===== config.mk =====
export PLATFORM = asap7
export DESIGN_NAME = route_sequencer
export DESIGN_NICKNAME = d
export VERILOG_FILES = /design/src/rtl/route_sequencer.sv
export SDC_FILE = /design/constraint.sdc
export NUM_CORES = 1
export LEC_CHECK = 0
export ABC_AREA = 0
export BUFFER_PORTS_ARGS = -buffer_cell BUFx4_ASAP7_75t_R
export CAP_MARGIN = 10
export CORE_AREA = 1.5 1.5 13.1 13.3
export CORNER = TC
export DETAILED_ROUTE_END_ITERATION = 16
export DIE_AREA = 0 0 14.6 14.8
export PLACE_DENSITY = 0.74
export SYNTH_ARGS = -nofsm -noshare
export SYNTH_HDL_FRONTEND = slang
export SYNTH_SLANG_ARGS = --single-unit

===== constraint.sdc =====
# times in ps, capacitances in fF
create_clock -name clk -period 370 [get_ports clk]
set_input_delay 0 -clock clk [delete_from_list [all_inputs] [get_ports clk]]
set_output_delay 0 -clock clk [all_outputs]
set_load 3 [all_outputs]

===== src/rtl/route_sequencer.sv =====
// Route sequencer: steps through a 16-entry action table on each node event,
// handshakes each action to the motion executor and stops after LAPS END markers.
module route_sequencer #(
    parameter int unsigned HOLDOFF = 250,
    parameter int unsigned LAPS    = 2
) (
    input  logic       clk,
    input  logic       reset,
    input  logic       cfg_we,
    input  logic [3:0] cfg_addr,
    input  logic [3:0] cfg_wdata,
    input  logic       start,
    input  logic       node_event,
    output logic [2:0] act_code,
    output logic       act_valid,
    input  logic       act_ready,
    output logic       start_detecting,
    output logic [3:0] node_idx,
    output logic [3:0] lap_cnt,
    output logic       running,
    output logic       finished,
    output logic       overrun
);

    localparam int unsigned CW = (HOLDOFF > 0) ? $clog2(HOLDOFF + 1) : 1;

    localparam logic [3:0] TBL_INIT [16] = '{
        4'b0110, 4'b0001, 4'b0110, 4'b0110, 4'b1001, 4'b0110, 4'b1001, 4'b1110,
        4'b0111, 4'b0111, 4'b0111, 4'b0111, 4'b0111, 4'b0111, 4'b0111, 4'b0111
    };

    localparam logic [2:0] CODE_END = 3'b111;

    typedef enum logic [2:0] {
        S_IDLE,
        S_WAIT_NODE,
        S_ISSUE,
        S_HOLDOFF,
        S_DONE
    } state_t;

    state_t          state_q, state_d;
    logic [3:0]      tbl_q [16];
    logic [3:0]      tbl_d [16];
    logic [2:0]      code_q, code_d;
    logic            sd_q, sd_d;
    logic [3:0]      idx_q, idx_d;
    logic [3:0]      lap_q, lap_d;
    logic            ovr_q, ovr_d;
    logic            final_q, final_d;
    logic [CW-1:0]   cnt_q, cnt_d;
    logic [3:0]      entry;
    logic [4:0]      lap_inc;

    assign entry   = tbl_q[idx_q];
    assign lap_inc = {1'b0, lap_q} + 5'd1;

    always_comb begin
        state_d = state_q;
        tbl_d   = tbl_q;
        code_d  = code_q;
        sd_d    = sd_q;
        idx_d   = idx_q;
        lap_d   = lap_q;
        ovr_d   = ovr_q;
        final_d = final_q;
        cnt_d   = cnt_q;

        case (state_q)
            S_IDLE, S_DONE: begin
                if (cfg_we) tbl_d[cfg_addr] = cfg_wdata;
                if (start) begin
                    state_d = S_WAIT_NODE;
                    idx_d   = '0;
                    lap_d   = '0;
                    ovr_d   = 1'b0;
                    final_d = 1'b0;
                end
            end
            S_WAIT_NODE: begin
                if (node_event) begin
                    state_d = S_ISSUE;
                    if (entry[2:0] != CODE_END) begin
                        code_d = entry[2:0];
                        sd_d   = entry[3];
                        idx_d  = idx_q + 4'd1;
                    end else if (lap_inc == 5'(LAPS)) begin
                        lap_d   = lap_inc[3:0];
                        code_d  = CODE_END;
                        sd_d    = 1'b0;
                        final_d = 1'b1;
                    end else begin
                        // Lap boundary: restart at entry 0 without spending a node event.
                        lap_d  = lap_inc[3:0];
                        code_d = tbl_q[0][2:0];
                        sd_d   = tbl_q[0][3];
                        idx_d  = 4'd1;
                    end
                end
            end
            S_ISSUE: begin
                if (node_event) ovr_d = 1'b1;
                if (act_ready) begin
                    if (final_q) begin
                        state_d = S_DONE;
                        code_d  = CODE_END;
                    end else if (HOLDOFF == 0) begin
                        state_d = S_WAIT_NODE;
                    end else begin
                        state_d = S_HOLDOFF;
                        cnt_d   = CW'(HOLDOFF);
                    end
                end
            end
            S_HOLDOFF: begin
                if (cnt_q <= CW'(1)) begin
                    state_d = S_WAIT_NODE;
                    cnt_d   = '0;
                end else begin
                    cnt_d = cnt_q - CW'(1);
                end
            end
            default: state_d = S_IDLE;
        endcase
    end

    always_ff @(posedge clk) begin
        if (reset) begin
            state_q <= S_IDLE;
            tbl_q   <= TBL_INIT;
            code_q  <= '0;
            sd_q    <= 1'b0;
            idx_q   <= '0;
            lap_q   <= '0;
            ovr_q   <= 1'b0;
            final_q <= 1'b0;
            cnt_q   <= '0;
        end else begin
            state_q <= state_d;
            tbl_q   <= tbl_d;
            code_q  <= code_d;
            sd_q    <= sd_d;
            idx_q   <= idx_d;
            lap_q   <= lap_d;
            ovr_q   <= ovr_d;
            final_q <= final_d;
            cnt_q   <= cnt_d;
        end
    end

    assign act_code        = code_q;
    assign act_valid       = (state_q == S_ISSUE);
    assign start_detecting = sd_q;
    assign node_idx        = idx_q;
    assign lap_cnt         = lap_q;
    assign running         = (state_q != S_IDLE) && (state_q != S_DONE);
    assign finished        = (state_q == S_DONE);
    assign overrun         = ovr_q;

endmodule


# Word-level counts from Yosys, hierarchy flattened
# Cells that the tools add are included.
# W data, S select, Z words.
dict set report word_totals {
  inputBits 14
  ff_bits 89
}
dict set report classes {
  n_mux 39
  n_eq_ne 17
  order_cmp 4
  n_reduce_logical 18
  bitwise_logic 2
  n_addsub 3
}
# op count
set op_table {}
lappend op_table {{$bwmux W64} 1}
lappend op_table {{$mux W4} 9}
lappend op_table {{$mux W3} 10}
lappend op_table {{$mux W8} 3}
lappend op_table {{$bmux W4 S4} 1}
lappend op_table {{$demux W4 S4} 1}
lappend op_table {{$pmux W4 S2} 2}
lappend op_table {{$pmux W8 S2} 1}
lappend op_table {{$reduce_and A4 Y1} 4}
lappend op_table {{$ne A2 B2 Y1 const B} 7}
lappend op_table {{$pmux W3 S4} 1}
lappend op_table {{$ge A5 B5 Y1 const B} 2}
lappend op_table {{$not A4 Y5} 2}
lappend op_table {{$ne A3 B3 Y1 const B} 3}
lappend op_table {{$le A8 B1 Y1 const B} 1}
lappend op_table {{$reduce_bool A2 Y1} 4}
lappend op_table {{$sub A8 B1 Y8 const B} 1}
lappend op_table {{$mux W1} 7}
lappend op_table {{$eq A3 B2 Y1 const B} 2}
lappend op_table {{$pmux W3 S2} 1}
lappend op_table {{$reduce_and A3 Y1} 2}
lappend op_table {{$add A4 B1 Y5 const B} 1}
lappend op_table {{$eq A5 B2 Y1 const B} 1}
lappend op_table {{$lt A5 B1 Y1 const B} 1}
lappend op_table {{other kinds (11)} 15}

# Depth between registers and ports, before layout
# Gate-level depths: netlist of run 1.
dict set report logic_depth {
  ltp_word 8
  mapped_depth 10
  mapped_depth_nobuf 7
}

# Worst setup path after synthesis of run 1
# Ideal clock, no wire load.
dict set report synth_path {
  path_kind {reg2reg}
  start {register idx_q[0] (netlist: node_idx[0])}
  end {register lap_q[2] (netlist: lap_cnt[2])}
  period_less_slack_ps 354.0
  t_required_ps 348.5
  setup_slack_ps 16.0
  t_arrival_ps 332.5
  stages_incl_launch_ff 10
  cell_sequence {DFFHQNx1 BUFx6f AND2x4 AO21x1 OA211x2 OR5x1 AO22x2 BUFx6f OR5x1 AOI21x1}
}
dict set report synth_via {
  elab_chain_cells 7
}
# item line
set synth_lines {}
lappend synth_lines {{start: declaration} 47} ;# logic [3:0] idx_q, idx_d;
lappend synth_lines {{start signal: assignment} 143} ;# idx_q <= idx_d;
lappend synth_lines {{$not A4 Y5 (implied by the code)} 55} ;# assign entry = tbl_q[idx_q];
lappend synth_lines {{$bmux W4 S4} 55}
lappend synth_lines {{$mux W4 (implied by the code) (2 in a row)} 55}
lappend synth_lines {{$ne A3 B3 Y1} 83} ;# if (entry[2:0] != CODE_END) begin
lappend synth_lines {{$ne A2 B2 Y1 (no source line)} n/a}
lappend synth_lines {{$reduce_and A4 Y1 (no source line)} n/a}
lappend synth_lines {{end signal: assignment} 144} ;# lap_q <= lap_d;
lappend synth_lines {{end: declaration} 48} ;# logic [3:0] lap_q, lap_d;
# Every way passes these cells. The select of a mux whose other input is x is not followed.
# A chain may end at the register's enable or synchronous reset.

# Worst setup path in the final report of run 1
dict set report layout_path {
  start {register idx_q[0] (netlist: node_idx[0])}
  end {register sd_q (netlist: start_detecting)}
}
dict set report layout_via {
  elab_chain_cells 6
}
# item line
set layout_lines {}
lappend layout_lines {{$not A4 Y5 (implied by the code) *} 55}
lappend layout_lines {{$bmux W4 S4 *} 55}
lappend layout_lines {{$mux W4 (implied by the code) * (2 in a row)} 55}
lappend layout_lines {{$ne A3 B3 Y1} 83}
lappend layout_lines {{$mux W1 *} 83}
lappend layout_lines {{end signal: assignment} 132} ;# sd_q <= 1'b0;
lappend layout_lines {{end signal: assignment} 142} ;# sd_q <= sd_d;
lappend layout_lines {{end: declaration} 46} ;# logic sd_q, sd_d;
# Mark *: on every way between the ends. The rest lies on a longest branch, timed or not. The select of a mux whose other input is x is not followed.

==> run_summary.xml, run 1 <==
<?xml version="1.0" encoding="UTF-8"?>
<metrics>
  <group name="run_status">
    <metric name="outcome" unit="">finished, violations left</metric>
    <metric name="violated_checks" unit="">negative setup slack</metric>
  </group>
  <group name="sta">
    <metric name="finalHoldViolCount" unit="">0</metric>
    <metric name="fmax" unit="GHz">2.70</metric>
    <metric name="slew_headroom" unit="%">52.8</metric>
    <metric name="timing.final.crit_share" unit="%">100</metric>
    <metric name="finalSetupViolCount" unit="">1</metric>
    <metric name="report.final.slew_viol_count" unit="">0</metric>
    <metric name="worst_clock_skew" unit="ps">4.70</metric>
    <metric name="finalCriticalPeriod" unit="ps">371</metric>
    <metric name="post-route-worst-setup-slack" unit="ps">-0.650</metric>
    <metric name="rsz0062_at_grt" unit="">true</metric>
    <metric name="worst_slew_pin_tran" unit="ps">151</metric>
    <metric name="fin_tns_setup" unit="ps">-0.650</metric>
  </group>
  <group name="setup_path">
    <metric name="cp-start-kind" unit="">flop</metric>
    <metric name="timing.critical_path.to_type" unit="">flop</metric>
    <metric name="path_cells" unit="">BUFx3 &gt; AND2x4 &gt; AO21x1 &gt; OA211x2 &gt; OR5x1 &gt; BUFx3 &gt; AOI22x1 &gt; AND3x1 &gt; OA31x2</metric>
    <metric name="crit_fanout" unit="">7</metric>
    <metric name="crit_slowest_cell" unit="">DFFHQNx2</metric>
    <metric name="cp_slowest_stage_delay" unit="ps">83</metric>
    <metric name="cp.arrival" unit="ps">426</metric>
    <metric name="timing.critical_path.required" unit="ps">425</metric>
    <metric name="path_class" unit="">flop to flop</metric>
    <metric name="cpMostUsedCell" unit="">BUFx3</metric>
  </group>
  <group name="grt">
    <metric name="grt_pass1_vias" unit="">4739</metric>
    <metric name="grt-ovfl-total" unit="">0</metric>
    <metric name="groute.usage.overall" unit="%">8.55</metric>
    <metric name="grt_max_degree" unit="">46</metric>
    <metric name="grt_pass1_wl" unit="microns">2350</metric>
  </group>
  <group name="clock_network">
    <metric name="root_buffer_master" unit="">BUFx4</metric>
    <metric name="clock_tree_from_tritoncts" unit="">done</metric>
    <metric name="cts_inserted_buffers" unit="">9</metric>
    <metric name="ctsHtreeMaxLevel" unit="">3</metric>
    <metric name="clock_latency_late_sink" unit="ps">66</metric>
    <metric name="clock_sinks" unit="">89</metric>
    <metric name="cts_buffer_depth" unit="">2</metric>
    <metric name="clock_slew_at_the_register_clock_pins_of_the_worst_setup_and_hold_paths" unit="ps">29</metric>
  </group>
  <group name="worst_hold_path">
    <metric name="timing.hold.worst.class" unit="">primary input to flop</metric>
  </group>
  <group name="die">
    <metric name="initial_core_util" unit="%">53.9</metric>
    <metric name="design.die.area" unit="sq um">216</metric>
    <metric name="dieWidth" unit="microns">14.6</metric>
    <metric name="floorplan.io_pins" unit="">30</metric>
    <metric name="rows" unit="">43</metric>
    <metric name="chip_height" unit="microns">14.8</metric>
    <metric name="design.core.area" unit="sq um">134</metric>
  </group>
  <group name="route">
    <metric name="num_vias" unit="">5284</metric>
    <metric name="first_pass_iters" unit="">5</metric>
    <metric name="postRouteWirelength" unit="microns">1490</metric>
    <metric name="detailroute.wirelength.m4" unit="microns">145</metric>
    <metric name="first_iter_violations" unit="">141</metric>
    <metric name="antenna_left" unit="">0</metric>
    <metric name="route.detailed.wl_per_inst" unit="microns">2.09</metric>
    <metric name="detail_route.wirelength.m2" unit="microns">594</metric>
    <metric name="drc_errors" unit="">0</metric>
    <metric name="m3RoutedLength" unit="microns">731</metric>
    <metric name="vias_per_cell" unit="">7.41</metric>
  </group>
  <group name="layout">
    <metric name="design.final.nets" unit="">636</metric>
    <metric name="regArea" unit="sq um">26.0</metric>
    <metric name="area_delta_synth_final" unit="%">9.82</metric>
    <metric name="multi_input_comb_area" unit="sq um">40.5</metric>
    <metric name="num_antenna_cells" unit="">0</metric>
    <metric name="most-common-layout-cells" unit="">88 x DFFHQNx1, 86 x NAND2x1, 80 x AO21x1</metric>
    <metric name="fill_cells" unit="">692</metric>
    <metric name="layout_commonest_cell" unit="">DFFHQNx1</metric>
    <metric name="fraction_of_final_layout_cells_sized_beyond_drive_strength_1" unit="%">33.2</metric>
    <metric name="fin_util" unit="%">59.2</metric>
  </group>
  <group name="place">
    <metric name="pre_cts_ws" unit="ps">3.83</metric>
    <metric name="gpl.final_weighted_congestion" unit="">0.561</metric>
    <metric name="port_buffers" unit="">29</metric>
    <metric name="post-dp-hpwl" unit="microns">1050</metric>
  </group>
  <group name="power">
    <metric name="static-leakage-power" unit="uW">0.0791</metric>
    <metric name="worst_ir_drop_vdd" unit="mV">3.34</metric>
    <metric name="power-per-cell-area" unit="nW/um^2">8420</metric>
  </group>
  <group name="logic_synthesis">
    <metric name="number_of_distinct_standard_cells_referenced_by_the_synthesized_netlist" unit="">35</metric>
    <metric name="synth_ff_type" unit="">DFFHQNx1</metric>
    <metric name="synth_seq_area_share" unit="%">35.9</metric>
    <metric name="ys_warn_count" unit="">1</metric>
    <metric name="synth_area" unit="sq um">72.3</metric>
    <metric name="synthCells" unit="">592</metric>
    <metric name="synthesis_stage_register_bit_count" unit="">89</metric>
    <metric name="post_synth.cell_area_avg" unit="sq um">0.122</metric>
    <metric name="postSynth.asyncResetShare" unit="%">0</metric>
    <metric name="syn-num-nets" unit="">606</metric>
  </group>
  <group name="run">
    <metric name="max_cap_violations" unit="">0</metric>
  </group>
</metrics>
## state kept, by name (all words and copies together) (netlist names), 3 cells and up
| register | count |
|---|---|
| act_code | 3 |
| cnt_q | 8 |
| lap_cnt | 4 |
| tbl_q | 64 |
| state_q | 3 |
| node_idx | 4 |
## synth_stat cells (9+ instances only)
| cell | instances | share of area (%) |
|---|---|---|
| DFFHQNx1 | 89 | 36 |
| NAND2x1 | 86 | 10 |
| AO21x1 | 80 | 9.7 |
| INVx1 | 62 | 3.8 |
| OA211x2 | 54 | 8.7 |
| OR2x2 | 44 | 5.3 |
| BUFx2 | 37 | 3.7 |
| OR3x1 | 19 | 2.3 |
| AND2x2 | 17 | 2.1 |
| NOR2x1 | 13 | 1.6 |
| OAI21x1 | 10 | 1.6 |
| AND3x1 | 9 | 1.1 |
| AND4x1 | 9 | 1.3 |
| AOI211x1 | 9 | 2.2 |
## worst paths after layout
kind	start	end	slack, ps	depth (start not counted)
worst min register to register	act_code[2]	act_code[2]	59	1
worst max-delay path	node_idx[0]	start_detecting	-0.7	9
worst max register to register	node_idx[0]	start_detecting	-0.7	9
worst min-delay path	cfg_wdata[0]	tbl_q[32]	4	3
## report_power, final
| part | internal, uW | switching (uW) | leakage, uW |
|---|---|---|---|
| registers | 301 | 9.25 | 0.0193 |
| clock network | 90.7 | 105 | 0.00263 |
| logic | 68.9 | 93.6 | 0.0571 |
## logic make-up (layout without fill, tap and decap cells)
| kind of cell | after synthesis | after routing | synth area share, % |
|---|---|---|---|
| and+or+nand+nor | 205 | 205 | 25.4 |
| xor gates and xnor gates | 1 | 1 | 0.222 |
| DFF | 89 | 89 | 35.9 |
| buffers and inverters | 103 | 138 | 8.09 |
| AOI/OAI and AO/OA | 194 | 194 | 30.4 |
## metal layers
metal  vias up  share of wire [%]  global-route usage [%]
M1        2102                  -                       -
M2        2862                 40                    20.0
M3         291                 49                    17.2
M4          27                9.7                    2.54
M5           2                1.4                    1.74
M6           0                  0                       0
M7           -                  0                       0
## cell type report
cell class	count	share of cell area [%]
clock buffer	12	2.06
clock inverter	4	0.478
inverter	63	3.49
multi-input combinational	400	51.0
sequential	89	32.7
tap	86	3.16
timing repair buffer	59	7.11
## metrics by stage
step / instances / cell area [sq um] / total power [uW] / hold slack (ps)
after floorplan: 592 / 72.3 / 451 / 19.4
after CTS: 708 / 78.8 / 665 / 1.17
final: 713 / 79.4 / 669 / 4.10
after global routing: 713 / 79.4 / 686 / 0.393
after global placement: 677 / 75.7 / 476 / 37.7
after detailed placement: 677 / 75.7 / 478 / 38.8
## critical path, delay by kind of cell, from the launching register on
family,cells,cell delay [ps]
buf+inv,2,56
flops,1,83
compound gates,4,109
simple gates,3,109
## what timing repair did
action,CTS,global route
resized for setup,0,2
setup endpoints to repair,0,3
endpoints found under the hold margin,83,2
hold buffers,15,1
setup buffers,0,4
(Power assumes the default switching activity.)
==> run 2, diff against run 1 <==
CORE_AREA = 1.5 1.5 13.8 23.1   (was 1.5 1.5 13.1 13.3)
DIE_AREA = 0 0 15.3 24.6   (was 0 0 14.6 14.8)
PLACE_DENSITY = not set   (was 0.74)
==> run 2 against run 1 <==
The flow now finishes without violations. Register-to-register slack better by 10 ps. Sequential share of layout area shrank 1.3 points. Cell count increased by 9.5%. Clock skew down 0.48 ps.
==> run_summary.xml, run 2 (same netlist as run 1, synthesis figures left out) <==
<?xml version="1.0" encoding="UTF-8"?>
<metrics>
  <group name="run_status">
    <metric name="outcome" unit="">completed</metric>
  </group>
  <group name="clock_network">
    <metric name="cts_inserted_buffers" unit="">9</metric>
    <metric name="root_buffer_master" unit="">BUFx8</metric>
    <metric name="ctsHtreeMaxLevel" unit="">3</metric>
    <metric name="clock_tree_from_tritoncts" unit="">done</metric>
    <metric name="clock_slew_at_the_register_clock_pins_of_the_worst_setup_and_hold_paths" unit="ps">18</metric>
    <metric name="cts_buffer_depth" unit="">2</metric>
    <metric name="clock_latency_late_sink" unit="ps">57</metric>
    <metric name="clock_sinks" unit="">89</metric>
  </group>
  <group name="power">
    <metric name="power-per-cell-area" unit="nW/um^2">9290</metric>
    <metric name="static-leakage-power" unit="uW">0.0813</metric>
    <metric name="worst_ir_drop_vdd" unit="mV">2.32</metric>
  </group>
  <group name="layout">
    <metric name="regArea" unit="sq um">26.0</metric>
    <metric name="fraction_of_final_layout_cells_sized_beyond_drive_strength_1" unit="%">32.9</metric>
    <metric name="flip_flop_count_of_the_largest_register_after_layout" unit="">64</metric>
    <metric name="num_antenna_cells" unit="">0</metric>
    <metric name="area_delta_synth_final" unit="%">14.2</metric>
    <metric name="largest-register" unit="">tbl_q</metric>
    <metric name="design.final.nets" unit="">632</metric>
    <metric name="reg.largest.list" unit="">tbl_q: 64 flops, cnt_q: 8 flops</metric>
    <metric name="fill_cells" unit="">1272</metric>
    <metric name="multi_input_comb_area" unit="sq um">40.5</metric>
    <metric name="most-common-layout-cells" unit="">88 x DFFHQNx1, 86 x NAND2x1, 80 x AO21x1</metric>
    <metric name="layout_commonest_cell" unit="">DFFHQNx1</metric>
    <metric name="fin_util" unit="%">31.6</metric>
  </group>
  <group name="die">
    <metric name="initial_core_util" unit="%">27.6</metric>
    <metric name="design.core.area" unit="sq um">261</metric>
    <metric name="chip_height" unit="microns">24.6</metric>
    <metric name="dieWidth" unit="microns">15.3</metric>
    <metric name="design.die.area" unit="sq um">376</metric>
    <metric name="floorplan.io_pins" unit="">30</metric>
    <metric name="rows" unit="">79</metric>
  </group>
  <group name="route">
    <metric name="postRouteWirelength" unit="microns">1680</metric>
    <metric name="first_iter_violations" unit="">114</metric>
    <metric name="num_vias" unit="">5160</metric>
    <metric name="antenna_left" unit="">0</metric>
    <metric name="route.detailed.wl_per_inst" unit="microns">2.15</metric>
    <metric name="drc_errors" unit="">0</metric>
    <metric name="vias_per_cell" unit="">6.61</metric>
    <metric name="first_pass_iters" unit="">4</metric>
  </group>
  <group name="setup_path">
    <metric name="path_class" unit="">flop to flop</metric>
    <metric name="crit_fanout" unit="">27</metric>
    <metric name="path_buf_inv" unit="">2</metric>
    <metric name="crit_slowest_cell" unit="">DFFHQNx2</metric>
    <metric name="rrSetupSlack" unit="ps">9</metric>
    <metric name="timing.critical_path.required" unit="ps">414</metric>
    <metric name="worst_r2r_path_depth" unit="">9</metric>
    <metric name="path_cells" unit="">BUFx6f &gt; AND2x2 &gt; AOI21x1 &gt; AOI211x1 &gt; OR5x1 &gt; BUFx3 &gt; AOI22x1 &gt; AND3x1 &gt; OA31x2</metric>
    <metric name="crit_family" unit="">simple AND/OR/NAND/NOR gates</metric>
    <metric name="crit_cells" unit="">9</metric>
    <metric name="cp.arrival" unit="ps">405</metric>
    <metric name="cp_slowest_stage_delay" unit="ps">68</metric>
    <metric name="cp-start-kind" unit="">flop</metric>
    <metric name="timing.critical_path.to_type" unit="">flop</metric>
  </group>
  <group name="sta">
    <metric name="worst_slew_pin_tran" unit="ps">120</metric>
    <metric name="finalSetupViolCount" unit="">0</metric>
    <metric name="finalCriticalPeriod" unit="ps">361</metric>
    <metric name="fin_tns_setup" unit="ps">0</metric>
    <metric name="worst_clock_skew" unit="ps">4.22</metric>
    <metric name="finalHoldViolCount" unit="">0</metric>
    <metric name="fmax" unit="GHz">2.77</metric>
    <metric name="slew_headroom" unit="%">62.4</metric>
    <metric name="report.final.slew_viol_count" unit="">0</metric>
    <metric name="rsz0062_at_grt" unit="">false</metric>
    <metric name="timing.final.crit_share" unit="%">97.5</metric>
  </group>
  <group name="worst_hold_path">
    <metric name="hold-path-cell-count" unit="">4</metric>
    <metric name="timing.hold.worst.class" unit="">primary input to flop</metric>
  </group>
  <group name="grt">
    <metric name="grt_pass1_vias" unit="">4843</metric>
    <metric name="groute.usage.overall" unit="%">5.50</metric>
    <metric name="grt_pass1_wl" unit="microns">2580</metric>
    <metric name="grt-ovfl-total" unit="">0</metric>
    <metric name="grt_max_degree" unit="">35</metric>
  </group>
  <group name="run">
    <metric name="max_cap_violations" unit="">0</metric>
  </group>
  <group name="place">
    <metric name="gpl.final_weighted_congestion" unit="">0.562</metric>
    <metric name="post-dp-hpwl" unit="microns">1250</metric>
    <metric name="port_buffers" unit="">29</metric>
  </group>
</metrics>
## run 2: changes by cell type in the layout (fill, tap and decap cells not counted), sizes merged
| cell | delta |
|---|---|
| INV | -4 |
## run 2: final timing paths
| kind | start | end |
|---|---|---|
| hold / removal | node_event | start_detecting |
| setup reg to reg | node_idx[0] | start_detecting |
| hold reg to reg | act_code[2] | act_code[2] |
| setup / recovery | node_idx[0] | start_detecting |
## run 2: where the power goes
| part | switching, uW | leakage (uW) | internal (uW) |
|---|---|---|---|
| combinational | 94.0 | 0.0570 | 69.2 |
| sequential | 8.89 | 0.0193 | 303 |
| clock | 104 | 0.00495 | 187 |
| total | 207 | 0.0813 | 559 |
## run 2: metal layers
layer	routed length (microns)	GRT usage (%)	vias to the layer above
M7	0	0	-
M6	0	0	0
M5	40	1.70	0
M4	82	1.24	25
M3	997	13.3	176
M2	559	9.94	2865
M1	-	-	2094
## run 2: metrics by stage
stage                     cells  area [sq um]  total power [uW]  setup slack (ps)  hold WS (ps)
after floorplan             592          72.3               451              16.0          19.4
after global placement      751          78.1               481              10.4          52.3
after detailed placement    751          78.1               481              7.47          53.8
after CTS                   777          82.2               769              5.65          7.19
after global routing        781          82.6               787             0.503          8.16
final                       781          82.6               767              9.37          10.5
## run 2: worst min-delay path: stages
cell and delay [ps]:
BUFx2 13, BUFx4 26, NAND2x1 15, OA31x2 25
## run 2: final cells by class
type                            count  area share [%]
Multi-Input combinational cell    400            49.1
Sequential cell                    89            31.4
Timing Repair Buffer               55            6.45
Tap cell                          158            5.58
Clock buffer                       16            4.11
Inverter                           63            3.36
## run 2: timing repair
| action | 4_1_cts | 5_1_grt |
|---|---|---|
| gates resized for setup | 0 | 1 |
| hold endpoints to repair | 27 | 0 |
| hold buffers | 10 | 0 |
| setup buffers | 0 | 4 |
| endpoints found under the setup margin | 0 | 1 |
